--- src/rtl/pkt_burst_reader.sv ---
`default_nettype none
// ============================================================================
//  Module   : pkt_burst_reader
//  Purpose  : Avalon-MM burst read master. Fetches one packet from host
//             memory in the byte range [pkt_begin, pkt_end) and writes its
//             words into a capture FIFO. The packet is split into bursts of at
//             most MAX_BURST beats. A burst is issued only when the FIFO
//             reports room for the whole burst.
//  Ports    : clk, reset (sync, active-low)
//             start/pkt_begin/pkt_end      packet request
//             busy/done/words_read         status
//             fifo_space/fifo_data/fifo_wr capture FIFO side
//             address/read/burstcount/waitrequest/readdata/readdatavalid
//                                          Avalon-MM read master side
//  Revision : 1.0 - initial release
// ============================================================================
module pkt_burst_reader #(
  parameter int DATA_W    = 32,
  parameter int ADDR_W    = 32,
  parameter int MAX_BURST = 16,
  parameter int BCNT_W    = 11,
  parameter int SPACE_W   = 10
) (
  input  logic               clk,
  input  logic               reset,
  input  logic               start,
  input  logic [ADDR_W-1:0]  pkt_begin,
  input  logic [ADDR_W-1:0]  pkt_end,
  output logic               busy,
  output logic               done,
  output logic [15:0]        words_read,
  input  logic [SPACE_W-1:0] fifo_space,
  output logic [DATA_W-1:0]  fifo_data,
  output logic               fifo_wr,
  output logic [ADDR_W-1:0]  address,
  output logic               read,
  output logic [BCNT_W-1:0]  burstcount,
  input  logic               waitrequest,
  input  logic [DATA_W-1:0]  readdata,
  input  logic               readdatavalid
);

  localparam int c_BYTES = DATA_W / 8;
  localparam int c_SHIFT = $clog2(c_BYTES);

  localparam logic [ADDR_W-1:0] c_LOW_MASK = ADDR_W'(c_BYTES - 1);
  localparam logic [ADDR_W:0]   c_ROUND    = (ADDR_W + 1)'(c_BYTES - 1);

  localparam logic [1:0] c_IDLE  = 2'd0;
  localparam logic [1:0] c_ISSUE = 2'd1;
  localparam logic [1:0] c_DATA  = 2'd2;
  localparam logic [1:0] c_DONE  = 2'd3;

  logic [1:0]        r_state;
  logic [ADDR_W-1:0] r_addr;
  logic [15:0]       r_remaining;
  logic [BCNT_W-1:0] r_len;
  logic [BCNT_W-1:0] r_beats;

  logic [ADDR_W-1:0] w_begin_al;
  logic [ADDR_W:0]   w_span;
  logic [ADDR_W:0]   w_words;
  logic [15:0]       w_start_rem;
  logic [15:0]       w_len;
  logic [BCNT_W-1:0] w_len_b;
  logic              w_room;
  logic              w_last_beat;
  logic [15:0]       w_rem_next;
  logic [ADDR_W-1:0] w_addr_step;

  assign w_begin_al = pkt_begin & ~c_LOW_MASK;
  // One extra bit so the round-up addend cannot wrap a near-full span.
  assign w_span      = {1'b0, pkt_end - w_begin_al} + c_ROUND;
  assign w_words     = w_span >> c_SHIFT;
  assign w_start_rem = 16'(w_words);

  assign w_len   = (r_remaining > 16'(MAX_BURST)) ? 16'(MAX_BURST) : r_remaining;
  assign w_len_b = BCNT_W'(w_len);
  assign w_room  = 32'(fifo_space) >= 32'(w_len);

  assign w_last_beat = readdatavalid && (r_beats == (r_len - BCNT_W'(1)));
  assign w_rem_next  = r_remaining - 16'(r_len);
  assign w_addr_step = ADDR_W'(r_len) << c_SHIFT;

  always_ff @(posedge clk) begin
    if (!reset) begin
      r_state     <= c_IDLE;
      r_addr      <= '0;
      r_remaining <= '0;
      r_len       <= '0;
      r_beats     <= '0;
      busy        <= 1'b0;
      done        <= 1'b0;
      words_read  <= '0;
      fifo_data   <= '0;
      fifo_wr     <= 1'b0;
      address     <= '0;
      read        <= 1'b0;
      burstcount  <= '0;
    end else begin
      fifo_wr <= 1'b0;
      done    <= 1'b0;
      case (r_state)
        c_IDLE: begin
          if (start) begin
            r_addr      <= w_begin_al;
            r_remaining <= w_start_rem;
            words_read  <= '0;
            busy        <= 1'b1;
            r_state     <= (w_start_rem == 16'd0) ? c_DONE : c_ISSUE;
          end
        end
        c_ISSUE: begin
          if (read) begin
            // Command is frozen while stalled, regardless of fifo_space.
            if (!waitrequest) begin
              read    <= 1'b0;
              r_beats <= '0;
              r_state <= c_DATA;
            end
          end else if (w_room) begin
            read       <= 1'b1;
            address    <= r_addr;
            burstcount <= w_len_b;
            r_len      <= w_len_b;
          end
        end
        c_DATA: begin
          if (readdatavalid) begin
            fifo_wr    <= 1'b1;
            fifo_data  <= readdata;
            words_read <= words_read + 16'd1;
            r_beats    <= r_beats + BCNT_W'(1);
            if (w_last_beat) begin
              r_remaining <= w_rem_next;
              r_addr      <= r_addr + w_addr_step;
              r_state     <= (w_rem_next == 16'd0) ? c_DONE : c_ISSUE;
            end
          end
        end
        c_DONE: begin
          // done and busy update together so the pulse coincides with busy=0.
          done    <= 1'b1;
          busy    <= 1'b0;
          r_state <= c_IDLE;
        end
        default: r_state <= c_IDLE;
      endcase
    end
  end

endmodule
`default_nettype wire

--- config.mk ---
export PLATFORM = asap7
export DESIGN_NAME = pkt_burst_reader
export DESIGN_NICKNAME = d
export VERILOG_FILES = /design/src/rtl/pkt_burst_reader.sv
export SDC_FILE = /design/constraint.sdc
export NUM_CORES = 1
export LEC_CHECK = 0
export BUFFER_PORTS_ARGS = -buffer_cell BUFx2_ASAP7_75t_R
export CAP_MARGIN = 20
export CELL_PAD_IN_SITES_DETAIL_PLACEMENT = 0
export CELL_PAD_IN_SITES_GLOBAL_PLACEMENT = 1
export CORE_MARGIN = 2
export CORE_UTILIZATION = 40
export CORNER = BC
export DETAILED_ROUTE_END_ITERATION = 12
export GPL_ROUTABILITY_DRIVEN = 0
export PLACE_DENSITY = 0.81
export RECOVER_POWER = 25
export SLEW_MARGIN = 40
export SYNTH_ARGS = -nofsm -noshare
export SYNTH_HDL_FRONTEND = slang
export SYNTH_SLANG_ARGS = --single-unit
--- constraint.sdc ---
# times in ps, capacitances in fF
create_clock -name clk -period 620 [get_ports clk]
set_input_delay 124 -clock clk [delete_from_list [all_inputs] [get_ports clk]]
set_output_delay 124 -clock clk [all_outputs]
set_load 10 [all_outputs]
==> results of run 1 <==
sequential cells by signal, summed over array words and instances (netlist names):
signal	count
r_addr	30
read	1
r_state	2
words_read	16
fifo_wr	1
fifo_data	32
r_remaining	16
done	1
r_len	5
address	30
busy	1
r_beats	11
placed cells by master, fill, tap and decap left out, types with 4 or more instances in the layout:
cell type / count
AND5x1: 15
AND2x2: 60
BUFx10: 16
MAJx2: 19
NAND3x1: 4
AND3x1: 44
AO32x1: 12
AND4x1: 16
BUFx3: 4
OAI22x1: 5
CKINVDCx5p33: 4
DFFHQNx1: 146
INVx1: 166
INVx5: 4
BUFx6f: 6
OR5x1: 6
BUFx2: 184
NOR2x1: 22
AO22x1: 5
AOI211x1: 9
XOR2x2: 19
OR2x2: 57
AOI22x1: 4
NAND2x1: 60
XNOR2x2: 56
TIELOx1: 8
AO21x1: 98
OA211x2: 103
OR4x1: 23
AOI21x1: 8
OAI21x1: 22
OA21x2: 50
OR3x1: 42
final timing paths:
check	end	slack (ps)	cells past startpoint
worst max register to register	r_state[1]	202	11
worst max-delay path	r_state[1]	202	11
worst min register to register	r_addr[3]	41	1
worst min-delay path	r_addr[3]	41	1
power by group through the flow:
stage / combinational (W) / clock [W] / sequential, W
6_report: 0.00110 / 0.000364 / 0.000641
5_1_grt: 0.00114 / 0.000379 / 0.000648
4_1_cts: 0.00110 / 0.000368 / 0.000641
3_5_place_dp: 0.00109 / 0 / 0.000653
3_3_place_gp: 0.00109 / 0 / 0.000652
2_1_floorplan: 0.000982 / 0 / 0.000619
per-stage QoR:
stage,utilization (%),setup slack [ps],hold slack (ps),instances,cell area (um^2)
final,46.6,202,40.6,1456,158
after global routing,46.6,195,43.1,1456,158
after CTS,46.2,218,41.2,1448,157
after detailed placement,44.3,188,40.5,1416,151
after global placement,44.3,191,40.2,1416,151
after floorplan,-,231,39.0,1173,139
kinds of logic after synthesis:
| kind of cell | share of synthesized area (%) |
|---|---|
| buffers and inverters | 9.61 |
| and+or+nand+nor | 23.1 |
| xor gates and xnor gates | 8.67 |
| DFF | 30.7 |
| AOI/OAI and AO/OA | 25.7 |
| other | 0.0315 |
| adders and majority gates | 2.24 |
per-layer routing:
metal	GRT usage [%]	part of all wire, %	vias up
M7	0	0	-
M6	0	0	0
M5	2.25	4.0	2
M4	2.62	9.2	113
M3	13.7	44	513
M2	18.2	43	5726
M1	-	-	4269
worst max-delay path: cells and delay by family (launching register included):
kind	cells	cell delay (ps)
buffers and inverters	3	79
and+or+nand+nor	6	191
DFF	1	53
AOI/OAI and AO/OA	2	30
layout make-up:
cell class              instances  area share, %
multi-input cells             771           52.3
repair buffers                195           9.41
tie cells                       8          0.221
flip-flops and latches        146           26.9
clock buffers                  19           2.48
well taps                     136           2.50
clock inverters                13           1.53
inverters                     168           4.66
==> impl_metrics.toml, run 1 <==
[logic_synthesis]
yosys_register_bits = 146
yosys.cell_types.count = 37
ys_top_cells_by_count = "INVx1 (166), DFFHQNx1 (146), OA211x2 (103), AO21x1 (98), BUFx2 (75)"
synth_top_flop_cell = "DFFHQNx1"
synth_area_leader_cell = "DFFHQNx1"
yosysWarnings = 1
synth.area.top_cells = "DFFHQNx1 (31%), OA211x2 (8.7%), XNOR2x2 (6.5%), AO21x1 (6.2%), INVx1 (5.2%)"
synth_most_common_cell = "INVx1"
netlist_instances = 1166
synthArstFlopShare_pct = 0
synth_top_area_share_pct = 30.7
synth_area_um2 = 139
syn_area_per_cell_um2 = 0.119
synth-seq-area-share_pct = 30.7

[finish]
drive_above_1_share_pct = 45.2
num_antenna_cells = 0
multiInputGateArea_um2 = 82.8
fillers = 1799
fin_nets = 1421
seqCellArea_um2 = 42.6
area_growth_pct = 14.1

[routing]
wl_m3_mm = 1.43
ant_nets = 0
via_count = 10600
wl_mm = 3.27
wl_m2_mm = 1.40
drcViolationCount = 0
drtIter0Drc = 323
dr.pass1.iters = 4
wl_m4_um = 301
avgRoutedWirePerCell_um = 2.25
viasPerCell = 7.30

[timing]
setup_tns_ps = 0
fin_crit_sh_pct = 67.4
rsz0062_at_grt = "false"
worst_pin_slew_ps = 216
maxSlewHeadroom_pct = 32.4
slew_violations = 0
hold_viol = 0
fmax_mhz = 2390
min_period_ps = 418
finClkSkew_ps = 4.90
setup_viol = 0

[clock_network]
cts_inserted_buffers = 17
clk_pin_slew_worst_paths_ps = 13
clockBufferDepth = 2
hold_buffers = 0
clock-root-buffer = "BUFx4"
clock_latency_ps = 64
cts_tree = "built"
cts_sinks = 146
post-cts-setup-buffers = 0
cts_htree_levels = 4
cts_resized = 0

[pwr]
power.internal_w = 0.00123
powerDensity_nw_per_um2 = 13300
total_power_w = 0.00210
pwr-share-comb_pct = 52.2
p_seq_share_pct = 30.5
switching_power_w = 0.000869
share_clk_of_total_power_pct = 17.3
peakVddDrop_mv = 3.24
sw_frac_of_total_pct = 41.3
leakage_nw = 107

[worst_setup_path]
critical_path_class = "flop to flop"
path_cells = "INVx1, AND2x2, BUFx3, AND5x1, INVx1, OR5x1, OR5x1, OR5x1, AOI21x1, AND5x1, OA21x2"
r2r-start = "r_state[1]"
critPathMaxFanout = 58
worst_setup_path_start_kind = "flop"
cp_common_cell = "OR5x1"
startpoint = "r_state[1]"
critical_path.max_stage_delay_ps = 53
cp.required_ps = 677
cp.arrival_ps = 475
end_kind = "flop"
slowest_stage = "DFFHQNx1"

[floorplanning]
core_um2 = 340
top_level_ports = 206
start_util_pct = 40.8
design.die.area_um2 = 512
rows = 68
die_y_um = 22.6
die_w_um = 22.6

[global_routing]
gr-total-overflow = 0
grt_pass1_wl_mm = 5.04
grt_pass1_vias = 9628
grt_max_degree = 79
grt_use_total_pct = 7.53

[flow_run]
max_cap_viol_count = 0

[place]
hpwl_mm = 2.43
portBuffers = 181

[hold_path]
min_path_type = "flop to flop"
hold_path_startpoint = "r_addr[3]"

[run_status]
status = "finished, final reports clean"
No activity file was read; power rests on OpenSTA's default activity.
==> inputs of run 2 (changes only) <==
--- a/config.mk
+++ b/config.mk
@@ -5,6 +5,7 @@
 export SDC_FILE = /design/constraint.sdc
 export NUM_CORES = 1
 export LEC_CHECK = 0
+export ABC_AREA = 1
 export BUFFER_PORTS_ARGS = -buffer_cell BUFx2_ASAP7_75t_R
 export CAP_MARGIN = 20
 export CELL_PAD_IN_SITES_DETAIL_PLACEMENT = 0
@@ -14,7 +15,7 @@
 export CORNER = BC
 export DETAILED_ROUTE_END_ITERATION = 12
 export GPL_ROUTABILITY_DRIVEN = 0
-export PLACE_DENSITY = 0.81
+export PLACE_DENSITY = 0.84
 export RECOVER_POWER = 25
 export SLEW_MARGIN = 40
 export SYNTH_ARGS = -nofsm -noshare
==> constraint.sdc (replaced) <==
# times in ps, capacitances in fF
create_clock -name clk -period 381 [get_ports clk]
set_input_delay 76.2 -clock clk [delete_from_list [all_inputs] [get_ports clk]]
set_output_delay 76.2 -clock clk [all_outputs]
set_load 10 [all_outputs]
==> impl_metrics.toml, run 2 <==
[run_status]
status = "finished, final reports clean"

[finish]
final_cell_mix = "INVx1 (204), BUFx2 (186), DFFHQNx1 (146)"
post_layout_nonfiller_instances = 1624
regMostFlops = "fifo_data"
num_antenna_cells = 0
fin_nets = 1584
layout_commonest_cell = "INVx1"
drive_above_1_share_pct = 35.6
post-route-util_pct = 45.9
design_area_um2 = 170
top_regs = "fifo_data (32), address (30), r_addr (30)"
largest_reg_flops = 32
area_growth_pct = 13.0

[global_routing]
grt_pass1_vias = 10200
grt_pass1_wl_mm = 5.25
grt_max_degree = 53
grt_use_total_pct = 7.28
gr-total-overflow = 0

[timing]
worst_pin_slew_ps = 193
min_period_ps = 332
fmax_mhz = 3010
setup_tns_ps = 0
hold_ws_ps = 26.4
finClkSkew_ps = 4.52
slew_violations = 0
rsz0062_at_grt = "false"
setup_viol = 0
fin_crit_sh_pct = 87.2
maxSlewHeadroom_pct = 39.7
hold_viol = 0

[worst_setup_path]
cp.arrival_ps = 381
critPathMaxFanout = 52
end_kind = "flop"
worst_setup_path_start_kind = "flop"
critical_path_class = "flop to flop"
reg2reg_slack_ps = 49
cp.required_ps = 430

[clock_network]
cts_resized = 0
cts_sinks = 146
clock-root-buffer = "BUFx4"
hold_buffers = 0
cts_inserted_buffers = 17
post-cts-setup-buffers = 0
clk_pin_slew_worst_paths_ps = 13
clockBufferDepth = 2
clock_latency_ps = 64
cts_htree_levels = 4
cts_tree = "built"

[logic_synthesis]
synthArstFlopShare_pct = 0
yosys_register_bits = 146
yosysWarnings = 1
synth_top_flop_cell = "DFFHQNx1"
synth_most_common_cell = "INVx1"
ys_top_cells_by_count = "INVx1 (204), DFFHQNx1 (146), NOR2x1 (140), NAND2x1 (134), OA21x2 (122)"
synth_top_area_share_pct = 28.3
syn_area_per_cell_um2 = 0.115
yosys.cell_types.count = 45
synth_area_leader_cell = "DFFHQNx1"
synth_area_um2 = 150
synth-seq-area-share_pct = 28.3
netlist_instances = 1310
synth.area.top_cells = "DFFHQNx1 (28%), OA21x2 (8.3%), NOR2x1 (8.1%), NAND2x1 (7.8%), OAI21x1 (6.8%)"

[pwr]
peakVddDrop_mv = 8.49
leakage_nw = 111
powerDensity_nw_per_um2 = 21600

[routing]
via_count = 10800
drcViolationCount = 0
drtIter0Drc = 211
ant_nets = 0
dr.pass1.iters = 4
avgRoutedWirePerCell_um = 2.04
viasPerCell = 6.65
wl_mm = 3.32

[floorplanning]
design.die.area_um2 = 547
rows = 71
die_w_um = 23.4
core_um2 = 371
start_util_pct = 40.6
top_level_ports = 206
die_y_um = 23.4

[place]
hpwl_mm = 2.64
placed_area_um2 = 164
portBuffers = 181
post-place-cells = 1593

[flow_run]
max_cap_viol_count = 0

[hold_path]
min_path_type = "primary input to flop"
-- run 2: cell types whose count changed after synthesis, moves of 40 or more --
cell,previous run,this run
OR2x2,57,5
OAI21x1,22,88
NOR2x1,22,140
NAND2x1,60,134
OA21x2,50,122
OA211x2,103,5
AOI21x1,8,68
OR3x1,42,2
-- run 2: cell type report --
type	instances	area, um^2
clock inverters	8	0.758
clock buffers	23	4.86
multi-input cells	894	93.7
tie cells	8	0.350
well taps	142	4.14
flip-flops and latches	146	42.6
repair buffers	192	14.2
inverters	211	9.37
fillers	1953	201
-- run 2: metal layers --
metal  up-vias  global-route usage [%]  wire (um)
M1        4471                       -          -
M2        5707                    17.0       1380
M3         491                    13.6       1510
M4         126                    2.75        298
M5           0                    2.16        135
M6           0                       0          0
M7           -                       0          0
-- run 2: worst max-delay path, cell delays in order (launching register included) --
cell,delay [ps]
DFFHQNx1,52
INVx2,22
OA21x2,23
NOR2x1,10
XOR2x1,15
AND4x1,21
AND3x1,20
AOI21x1,16
NOR2x2,12
BUFx3,49
AND2x2,27
OAI21x1,9
AOI21x1,12
-- run 2: worst paths after layout --
path,from,end,cells past startpoint
min reg2reg,r_addr[17],r_addr[17],1
min,readdata[14],fifo_data[14],2
max,r_len[1],r_remaining[15],12
max reg2reg,r_len[1],r_remaining[15],12
-- run 2: logic make-up (layout without fill, tap and decap cells) --
logic type | after synthesis | count (layout) | share of synthesized area (%)
flip-flops | 146 | 146 | 28.3
buffers and inverters | 269 | 434 | 9.36
other | 1 | 8 | 0.0291
adder cells (fa/ha/maj) | 5 | 5 | 0.582
AO/OA/AOI/OAI | 370 | 370 | 26.4
AND/OR/NAND/NOR | 445 | 445 | 27.4
XOR/XNOR | 74 | 74 | 7.90
-- run 2: per-stage QoR --
step                worst slack (ps)  total power, W
floorplan                       72.3         0.00283
finish                          48.8         0.00367
CTS                             60.5         0.00368
global route                    43.4         0.00380
detailed placement              61.6         0.00307
global placement                60.7         0.00306
-- run 2: power breakdown --
part,internal (W),total [W],switching [W]
sequential,0.000868,0.000994,0.000126
clock,0.000374,0.000625,0.000251
combinational,0.000821,0.00205,0.00123
